==> src/rtl/step_pkg.sv <==
// step_pkg: shared debounce state encoding and counter width helper.
package step_pkg;
  typedef enum logic [1:0] {UP, WAIT_DN, DOWN, WAIT_UP} deb_state_t;
  function automatic int cnt_w(input int a, input int b, input int c);
    int m;
    m = (a > b) ? a : b;
    m = (m > c) ? m : c;
    return $clog2(m + 1);
  endfunction
endpackage

==> src/rtl/sync_2ff.sv <==
// sync_2ff: 1-bit two-flop synchronizer with selectable reset value.
module sync_2ff #(
  parameter logic RST_VAL = 1'b0
) (
  input  logic clk,
  input  logic rst_n,
  input  logic d,
  output logic q
);
  logic m;
  always_ff @(posedge clk or negedge rst_n)
    if (!rst_n) {q, m} <= {RST_VAL, RST_VAL};
    else {q, m} <= {m, d};
endmodule

==> src/rtl/step_pulse_gen.sv <==
// step_pulse_gen: debounced key -> one-cycle StepEn, plus free-running run mode.
// Define STEP_REPEAT_EN to add hold-to-auto-repeat in manual mode.
module step_pulse_gen
  import step_pkg::*;
#(
  parameter int DEBOUNCE_CYCLES = 500000,
  parameter int RUN_DIV         = 25000000,
  parameter int HOLD_CYCLES     = 25000000,
  parameter int REPEAT_CYCLES   = 5000000
) (
  input  logic        Clk,
  input  logic        Reset,
  input  logic        KeyN,
  input  logic        RunMode,
  output logic        StepEn,
  output logic        KeyLevel,
  output logic [15:0] StepCount
);
  localparam int CW = cnt_w(DEBOUNCE_CYCLES, RUN_DIV, HOLD_CYCLES + REPEAT_CYCLES);
  localparam logic [CW-1:0] DEB      = CW'(DEBOUNCE_CYCLES);
  localparam logic [CW-1:0] RUN_END  = CW'(RUN_DIV - 1);
  localparam logic [CW-1:0] RUN_PEN  = CW'(RUN_DIV - 2);
  logic key_s, run_s, run_q, pressed, deb_fire, run_fire, rep_fire, step_nxt;
  logic [CW-1:0] cnt, pre;
  deb_state_t state;
  sync_2ff #(.RST_VAL(1'b1)) u_key (.clk(Clk), .rst_n(Reset), .d(KeyN),    .q(key_s));
  sync_2ff #(.RST_VAL(1'b0)) u_run (.clk(Clk), .rst_n(Reset), .d(RunMode), .q(run_s));
  assign pressed  = ~key_s;
  assign deb_fire = (state == WAIT_DN) && pressed && (cnt == DEB);
  // run pulse is registered, so fire one count early to land while pre == RUN_DIV-1
  assign run_fire = run_s && run_q && (pre == RUN_PEN);
`ifdef STEP_REPEAT_EN
  localparam logic [CW-1:0] HOLD = CW'(HOLD_CYCLES);
  localparam logic [CW-1:0] HREP = CW'(HOLD_CYCLES + REPEAT_CYCLES);
  logic [CW-1:0] hold, hold_nxt;
  assign hold_nxt = hold + 1'b1;
  assign rep_fire = (state == DOWN) && (hold_nxt == HOLD || hold_nxt == HREP);
  always_ff @(posedge Clk or negedge Reset)
    if (!Reset) hold <= '0;
    else hold <= (state != DOWN) ? '0 : (hold_nxt == HREP) ? HOLD : hold_nxt;
`else
  assign rep_fire = 1'b0;
`endif
  always_comb step_nxt = run_s ? run_fire : (deb_fire | rep_fire);
  always_ff @(posedge Clk or negedge Reset)
    if (!Reset) begin
      state    <= UP;
      cnt      <= '0;
      KeyLevel <= 1'b0;
    end else begin
      case (state)
        UP:
          if (pressed) begin
            state <= WAIT_DN;
            cnt   <= CW'(1);
          end
        WAIT_DN:
          if (!pressed) begin
            state <= UP;
            cnt   <= '0;
          end else if (cnt == DEB) begin
            state    <= DOWN;
            cnt      <= '0;
            KeyLevel <= 1'b1;
          end else cnt <= cnt + 1'b1;
        DOWN:
          if (!pressed) begin
            state <= WAIT_UP;
            cnt   <= CW'(1);
          end
        WAIT_UP:
          if (pressed) begin
            state <= DOWN;
            cnt   <= '0;
          end else if (cnt == DEB) begin
            state    <= UP;
            cnt      <= '0;
            KeyLevel <= 1'b0;
          end else cnt <= cnt + 1'b1;
      endcase
    end
  always_ff @(posedge Clk or negedge Reset)
    if (!Reset) begin
      run_q     <= 1'b0;
      pre       <= '0;
      StepEn    <= 1'b0;
      StepCount <= '0;
    end else begin
      run_q     <= run_s;
      pre       <= (run_s != run_q || !run_s || pre == RUN_END) ? '0 : pre + 1'b1;
      StepEn    <= step_nxt;
      StepCount <= StepCount + {15'b0, StepEn};
    end
endmodule
==> config.mk <==
export PLATFORM = ihp-sg13g2
export DESIGN_NAME = step_pulse_gen
export DESIGN_NICKNAME = d
export VERILOG_FILES = /design/src/rtl/step_pkg.sv /design/src/rtl/sync_2ff.sv /design/src/rtl/step_pulse_gen.sv
export SDC_FILE = /design/constraint.sdc
export NUM_CORES = 1
export LEC_CHECK = 0
export BUFFER_PORTS_ARGS = -buffer_cell sg13g2_buf_2
export CAP_MARGIN = 20
export CORE_MARGIN = 22
export CORE_UTILIZATION = 45
export CTS_CLUSTER_SIZE = 6
export DETAILED_ROUTE_END_ITERATION = 8
export PLACE_DENSITY = 0.64
export RECOVER_POWER = 100
export SETUP_SLACK_MARGIN = 0.3
export SYNTH_ARGS = -nofsm -noshare
export SYNTH_HDL_FRONTEND = slang
export SYNTH_HIERARCHICAL = 1
export SYNTH_SLANG_ARGS = --single-unit
==> constraint.sdc <==
create_clock -name Clk -period 1.7 [get_ports Clk]
set_input_delay 0.255 -clock Clk [delete_from_list [all_inputs] [get_ports Clk]]
set_output_delay 0.255 -clock Clk [all_outputs]
set_load 0.03 [all_outputs]
==> flow_summary.toml, run 1 <==
[run_status]
status = "finished, violations left"
violations = "max-fanout violations"

[logic_synthesis]
yosys.area.top_type = "dfrbpq_1"
synth_top_area_share_pct = 53.2
synth.top_cells.by_count = "dfrbpq_1, nor2_1, nand3_1, nand2_1, nand4_1"
yosys_warnings = 5
syn_inst = 400
ys_seq_area_share_pct = 53.2
synth_nets = 404
synth_flop_cell = "dfrbpq_1"
synth_most_common_cell = "dfrbpq_1"
ys_types = 31
synthTopCellsByArea = "dfrbpq_1, nor2_1, nand3_1"
synth_area_sq_um = 6910
yosys_register_bits = 75
post_synth.cell_area_avg_sq_um = 17.3

[timing]
fin_hold_ws_ns = 0.0453
max_freq_mhz = 718
setup_tns_ns = 0
final_max_slew_viol_count = 0
slew-limit-headroom_pct = 87.3
tightestPinTransition_ns = 0.320
min_period_over_period_pct = 82.0
hold_violations = 0
drv_fanout = 1
rsz0062_at_grt = "yes"
min_period_ns = 1.39
setup_viol = 0
final.setup_skew_ns = 0.00289

[pwr]
swShare_pct = 14.3
combPwrFrac_pct = 2.5
leakage_nw = 488
power_mw = 3.66
p_per_area_nw_per_um2 = 474
clkPwrFrac_pct = 31.9
netSwitchingPower_uw = 525
internal-power_mw = 3.14
ir_worst_vdd_uv = 5810
seq_power_share_pct = 65.6

[hold_path]
hp-class = "input pin to register"
holdPathStages = 2

[global_route]
grt_use_metal2_pct = 14.4
grt_busiest_layer = "Metal2"
gr-usage-metal3_pct = 8.78
grt_pass1_vias = 3038
metal4_usage_pct = 0
grt_use_total_pct = 5.62
overflow = 0
grt_start_max_net_pins = 17
antenna_found_initial = 0
grt_pass1_wl_um = 18500

[die]
die_x_um = 168
die_h_um = 168
num_tap_cells = 0
core_sq_um = 15000
dieArea_sq_um = 28200
start_util_pct = 46.1
pin_count = 22
row_count = 32

[flow_run]
cap_violations = 0

[clocking]
cts_root_buffer = "buf_4"
clock_latency_ns = 0.33
clockBufferDepth = 2
htree_levels = 4
cts_tree = "done"
clock-sinks = 75
clk_pin_slew_ns = 0.03
cts_buffers = 17

[final_layout]
nFillCells = 858
n_antenna_cell = 0
fin_util_pct = 51.6
drive_above_1_share_pct = 5.35
final_nets = 487
area_delta_synth_final_pct = 11.9

[critical_path]
endpoint_kind = "register"
crit_required_ns = 1.91
start_kind = "register"
crit_arrival_ns = 1.60
rr_worst_depth = 6
cp_max_fo = 5
path_class = "register to register"

[drt]
dr.pass1.iters = 4
first_iter_violations = 142
wirelength_um = 11300
drc_errors = 0
routed_via_density = 6.32
detail-route-antenna-nets = 0
wl_per_cell_um = 23.2
vias = 3070

[placed_design]
hpwl_um = 8010
gp_congestion = 0.514
portBuffers = 21
## logic make-up after synthesis
| logic type | Yosys count | share of synthesized area, % |
|---|---|---|
| AND/OR/NAND/NOR | 207 | 27.9 |
| buffers and inverters | 32 | 3.94 |
| multiplexers | 1 | 0.263 |
| flip-flops | 75 | 53.2 |
| XOR/XNOR | 42 | 8.82 |
| AO/OA/AOI/OAI | 43 | 5.96 |
## final timing paths
kind | from | to | slack [ns]
setup reg to reg | StepCount[1] | StepCount[15] | 0.31
setup / recovery | StepCount[1] | StepCount[15] | 0.31
max in group asynchronous | Reset | pre[12] | 0.93
hold reg to reg | u_key/m | u_key/q | 0.20
min in group asynchronous | Reset | pre[10] | 0.24
hold / removal | KeyN | u_key/m | 0.05
## power groups by stage
| stage | combinational (mW) | sequential, mW | clock (mW) |
|---|---|---|---|
| 6_report | 0.0913 | 2.40 | 1.17 |
| 3_3_place_gp | 0.0899 | 2.43 | 0 |
| 4_1_cts | 0.0933 | 2.40 | 1.20 |
| 2_1_floorplan | 0.0608 | 2.43 | 0 |
| 5_1_grt | 0.103 | 2.40 | 1.27 |
| 3_5_place_dp | 0.0916 | 2.43 | 0 |
## critical path, cell delays in order, from the launching register on
cell,delay (ns)
dfrbpq_1,0.22
and4_1,0.25
nand4_1,0.17
buf_1,0.11
nor4_1,0.26
nand3_1,0.16
xnor2_1,0.11
## state kept, by name (all words and copies together), names as in the netlist
| name | flops |
|---|---|
| u_run/m | 1 |
| u_key/m | 1 |
| u_key/q | 1 |
| run_q | 1 |
| pre | 25 |
| u_run/q | 1 |
| StepEn | 1 |
| KeyLevel | 1 |
| StepCount | 16 |
| cnt | 25 |
| state | 2 |
## timing repair
action,in CTS,in global routing
cloned,0,0
endpoints found under the setup margin,9,37
hold endpoints to repair,1,0
hold buffers,1,0
gates resized for setup,0,10
pin swaps,4,9
setup buffers,7,15
## per-layer routing
| layer | share of wire [%] | wire length, um | vias to the layer above |
|---|---|---|---|
| Metal5 | 0.071 | 8 | - |
| Metal4 | 2.4 | 273 | 4 |
| Metal3 | 44 | 4970 | 60 |
| Metal2 | 53 | 6030 | 1386 |
| Metal1 | - | - | 1620 |
## cell type report
class / count / area, sq um / area share [%]
Timing Repair Buffer: 80 / 610 / 7.88
Multi-Input combinational cell: 293 / 2940 / 38.0
Clock inverter: 5 / 27.2 / 0.352
Inverter: 16 / 88.9 / 1.15
Clock buffer: 17 / 392 / 5.07
Sequential cell: 75 / 3680 / 47.5
## per-stage QoR
| step | instances | setup slack (ns) | cell area, sq um |
|---|---|---|---|
| finish | 486 | 0.307 | 7740 |
| global route | 486 | 0.132 | 7740 |
| CTS | 471 | 0.324 | 7680 |
| detailed placement | 441 | 0.202 | 7190 |
| global placement | 441 | 0.274 | 7190 |
| floorplan | 400 | 0.342 | 6910 |
## layout by cell type (no fill, tap or decap), types with 16 or more instances in the layout
master	count
and2_1	16
buf_1	74
buf_8	16
dfrbpq_1	74
inv_1	20
nand2_1	33
nand3_1	35
nand4_1	29
nor2_1	48
o21ai_1	24
xnor2_1	21
xor2_1	21
No activity file was read; power rests on OpenSTA's default activity.
==> inputs of run 2 (changes only) <==
--- a/config.mk
+++ b/config.mk
@@ -11,7 +11,7 @@
 export CORE_UTILIZATION = 45
 export CTS_CLUSTER_SIZE = 6
 export DETAILED_ROUTE_END_ITERATION = 8
-export PLACE_DENSITY = 0.64
+export PLACE_DENSITY = 0.66
 export RECOVER_POWER = 100
 export SETUP_SLACK_MARGIN = 0.3
 export SYNTH_ARGS = -nofsm -noshare
==> constraint.sdc (replaced) <==
create_clock -name Clk -period 1.15 [get_ports Clk]
set_input_delay 0.1725 -clock Clk [delete_from_list [all_inputs] [get_ports Clk]]
set_output_delay 0.1725 -clock Clk [all_outputs]
set_load 0.03 [all_outputs]
==> run 2 against run 1 <==
  * The flow finishes with violations (max-fanout violations, negative setup slack)
  * Maximum frequency grew 14%
  * Cell count grew 24%
  * Combinational power increased by 130%
  * First-iteration DRC count rose by 35%
  * Worst setup slack got worse by 0.38 ns
  * Routed wire length grew 25%
  * Via count grew 17%
  * Critical path type unchanged
==> flow_summary.toml, run 2 (same netlist as run 1, synthesis figures left out) <==
[final_layout]
top_regs = "cnt (25), pre (25), StepCount (16)"
fin_util_pct = 65.1
final_nets = 596
n_antenna_cell = 0
nFillCells = 709
drive_above_1_share_pct = 27.9
final_common_cell = "buf_1"
mostFrequentLayoutCells = "buf_1, dfrbpq_1, buf_8, nand3_1, nand4_1"
final_cell_area_sq_um = 9750
final_cells = 602
area_delta_synth_final_pct = 41.0

[global_route]
grt_use_total_pct = 6.47
antenna_found_initial = 0
overflow = 0
grt_pass1_wl_um = 21600
grt_pass1_vias = 3613
grt_start_max_net_pins = 17

[timing]
max_freq_mhz = 820
final.setup_skew_ns = 0.00644
rsz0062_at_grt = "yes"
hold_violations = 0
setup_tns_ns = -0.800
setup_viol = 26
slew-limit-headroom_pct = 90.2
finalWorstSetupSlack_ns = -0.0689
final_max_slew_viol_count = 0
min_period_over_period_pct = 106
drv_fanout = 1
fin_hold_ws_ns = 0.128
tightestPinTransition_ns = 0.247
min_period_ns = 1.22

[clocking]
cts_tree = "done"
cts_buffers = 17
clockBufferDepth = 2
clock-sinks = 75
clock_latency_ns = 0.34
htree_levels = 4
cts_root_buffer = "buf_4"
clk_pin_slew_ns = 0.03

[placed_design]
hpwl_um = 8850
placed_area_sq_um = 7980
gp_congestion = 0.516
pre_cts_ws_ns = -0.0818
dp.cells = 511
portBuffers = 21

[drt]
routed_via_density = 5.96
wirelength_um = 14100
dr.pass1.iters = 6
detail-route-antenna-nets = 0
wl_per_cell_um = 23.5
vias = 3585
drc_errors = 0
first_iter_violations = 191

[run_status]
violations = "max-fanout violations, negative setup slack"
status = "finished, violations left"

[pwr]
leakage_nw = 408
power_mw = 5.64
p_per_area_nw_per_um2 = 579
ir_worst_vdd_uv = 11400

[die]
start_util_pct = 46.1
die_x_um = 168
pin_count = 22
die_h_um = 168
row_count = 32
num_tap_cells = 0
core_sq_um = 15000
dieArea_sq_um = 28200

[critical_path]
setup.worst_path.start = "pre[5]"
reg2reg_slack_ns = -0.07
crit_end = "pre[17]"
rr_worst_depth = 7
cp_max_fo = 8
start_kind = "register"
worstReg2RegStart = "pre[5]"
crit_required_ns = 1.36
worstReg2RegEnd = "pre[17]"
crit_arrival_ns = 1.43
path_class = "register to register"
endpoint_kind = "register"

[flow_run]
cap_violations = 0

[hold_path]
hp-class = "input pin to asynchronous set/reset pin"
==> run 2: cell count changes in the layout (fill, tap and decap cells not counted), sizes merged <==
cell / before / now
buf: 96 / 211
dlygate4sd3: 1 / 2
==> run 2: timing repair <==
action / in CTS / in global routing
setup endpoints to repair: 76 / 81
setup buffers: 43 / 17
pin swaps: 46 / 38
hold buffers: 2 / 0
resized for setup: 104 / 48
hold endpoints to repair: 2 / 0
gates cloned: 0 / 0
==> run 2: area by class of cell <==
class / instances / area, sq um / share of cell area [%]
inverter: 16 / 88.9 / 0.912
sequential: 75 / 3710 / 38.1
timing repair buffer: 189 / 2240 / 23.0
multi-input combinational: 293 / 3240 / 33.2
clock buffer: 24 / 443 / 4.54
clock inverter: 5 / 27.2 / 0.279
==> run 2: worst min-delay path by stage <==
| stage | from | to | slack [ns] |
|---|---|---|---|
| after floorplan | u_key/m | u_key/q | 0.18 |
| after global placement | u_run/m | u_run/q | 0.19 |
| after detailed placement | u_run/m | u_run/q | 0.19 |
| after CTS | Reset | u_run/m | 0.09 |
| after global routing | Reset | u_run/m | 0.14 |
| final | Reset | u_run/m | 0.13 |
==> run 2: worst max-delay path, stage by stage (launching register included) <==
cell      delay (ns)
dfrbpq_2        0.19
nand4_1         0.16
nor4_2          0.17
buf_4           0.17
buf_2           0.09
nand3_1         0.11
xor2_1          0.13
nor2_1          0.07
==> run 2: layer usage <==
metal	routed length [um]	track usage, %	part of all wire [%]	vias up
Metal1	-	-	-	1854
Metal2	8110	17.0	57	1645
Metal3	5710	9.71	40	86
Metal4	313	0	2.2	0
Metal5	0	0	0	-
==> run 2: power breakdown <==
part	total (mW)	switching [mW]	internal [mW]
logic	0.209	0.122	0.0865
registers	3.56	0.0101	3.55
clock network	1.87	0.745	1.13
==> inputs of run 3 (changes only) <==
--- a/config.mk
+++ b/config.mk
@@ -5,7 +5,7 @@
 export SDC_FILE = /design/constraint.sdc
 export NUM_CORES = 1
 export LEC_CHECK = 0
-export BUFFER_PORTS_ARGS = -buffer_cell sg13g2_buf_2
+export BUFFER_PORTS_ARGS = -buffer_cell sg13g2_buf_1
 export CAP_MARGIN = 20
 export CORE_MARGIN = 22
 export CORE_UTILIZATION = 45
==> run 3 against run 2 <==
  * The run still ends with max-fanout violations, negative setup slack unresolved
  * Via count grew 1.7%
  * Worst hold slack got worse by 0.075 ns
  * Final area increased by 2.0%
  * Worst setup slack worse by 0.070 ns
  * Count of clock-buffer cells in the layout is 1 higher
  * Register-to-register slack got worse by 0.07 ns
  * Maximum frequency down 5.5%
  * Clock power about the same
  * Combinational power is 9.6% higher
  * Critical path depth unchanged
  * Cell count increased by 0.66%
==> flow_summary.toml, run 3 (same netlist as run 1, synthesis figures left out) <==
[run_status]
status = "finished, violations left"
violations = "max-fanout violations, negative setup slack"

[timing]
hold_violations = 0
drv_fanout = 1
fin_hold_ws_ns = 0.0529
tightestPinTransition_ns = 0.235
max_freq_mhz = 776
final.setup_skew_ns = 0.00690
setup_viol = 27
slew-limit-headroom_pct = 90.6
final_max_slew_viol_count = 0
min_period_over_period_pct = 112
rsz0062_at_grt = "yes"
finalWorstSetupSlack_ns = -0.139
min_period_ns = 1.29

[drt]
wirelength_um = 14800
wl_metal2_um = 8610
vias = 3645
first_iter_violations = 207
routed_via_density = 6.01
wl_metal4_um = 522
dr.pass1.iters = 4
drc_errors = 0
detail-route-antenna-nets = 0
wl_per_cell_um = 24.5
route.metal3.wl_um = 5690

[final_layout]
area_delta_synth_final_pct = 43.8
nFillCells = 675
final_cell_area_sq_um = 9940
register_area_sq_um = 3730
final_common_cell = "buf_1"
multi_input_area_sq_um = 3260
fin_util_pct = 66.4
n_antenna_cell = 0
drive_above_1_share_pct = 33.0
final_nets = 599
top_regs = "cnt (25), pre (25), StepCount (16)"
mostFrequentLayoutCells = "buf_1, buf_8, dfrbpq_1, nand3_1, dfrbpq_2"

[die]
num_tap_cells = 0
pin_count = 22
row_count = 32
die_x_um = 168
start_util_pct = 46.1
dieArea_sq_um = 28200
core_sq_um = 15000
die_h_um = 168

[critical_path]
reg2reg_slack_ns = -0.14
endpoint_kind = "register"
path_class = "register to register"
crit_required_ns = 1.36
worstReg2RegEnd = "StepCount[11]"
worstReg2RegStart = "StepCount[1]"
start_kind = "register"
rr_worst_depth = 7
cp_max_fo = 3
crit_arrival_ns = 1.50

[global_route]
overflow = 0
grt_start_max_net_pins = 17
grt_use_total_pct = 6.65
grt_pass1_vias = 3533
antenna_found_initial = 0
grt_pass1_wl_um = 22000

[clocking]
clockBufferDepth = 2
htree_levels = 4
clock-sinks = 75
cts_buffers = 17
clk_pin_slew_ns = 0.03
clock_latency_ns = 0.33
cts_root_buffer = "buf_4"
cts_tree = "done"

[placed_design]
hpwl_um = 8830
gp_congestion = 0.509
portBuffers = 21
pre_cts_ws_ns = -0.0976
placed_area_sq_um = 7990

[pwr]
leakage_nw = 407
ir_worst_vdd_uv = 17000
p_per_area_nw_per_um2 = 568
power_mw = 5.65

[flow_run]
cap_violations = 0

[hold_path]
hp-class = "input pin to asynchronous set/reset pin"
[run 3: changes by cell type in the layout (fill, tap and decap cells not counted), sizes merged]
cell,delta
buf,+4
[run 3: area by class of cell]
| cell class | instances | area share, % |
|---|---|---|
| Inverter | 16 | 0.913 |
| Clock buffer | 25 | 4.53 |
| Sequential cell | 75 | 37.6 |
| Clock inverter | 5 | 0.274 |
| Multi-Input combinational cell | 293 | 32.8 |
| Timing Repair Buffer | 192 | 23.9 |
[run 3: timing repair]
action,CTS,global route
endpoints found under the setup margin,80,79
hold endpoints to repair,2,0
resized for setup,136,40
pin swaps,47,43
hold buffers,2,0
setup buffers,34,26
[run 3: critical path: stages, from the launching register on]
cell      delay (ns)
dfrbpq_2        0.20
and4_1          0.18
nand4_1         0.18
buf_2           0.15
buf_2           0.08
nor2_2          0.09
nand3_1         0.15
xnor2_1         0.13
[run 3: how the worst max path moves through the flow]
| stage | startpoint | cells after the start | to |
|---|---|---|---|
| floorplan | StepCount[1] | 5 | StepCount[15] |
| global placement | pre[5] | 8 | pre[12] |
| detailed placement | pre[5] | 7 | pre[18] |
| CTS | pre[4] | 8 | pre[18] |
| global route | StepCount[1] | 7 | StepCount[11] |
| finish | StepCount[1] | 7 | StepCount[11] |
[run 3: where the power goes]
group	total (mW)	switching, mW	internal, mW
clock	1.86	0.722	1.14
combinational	0.229	0.125	0.104
sequential	3.56	0.00963	3.55
[run 3: per-stage QoR]
step	TNS, ns	std cells
after CTS	-0.245	580
after floorplan	-0.285	400
final	-1.04	606
after global placement	-0.533	514
after detailed placement	-0.923	514
after global routing	-4.05	606
[run 3: layer usage]
layer,global-route usage (%),part of all wire [%]
Metal2,17.6,58
Metal3,9.88,38
Metal4,0.0482,3.5
Metal5,0,0.027
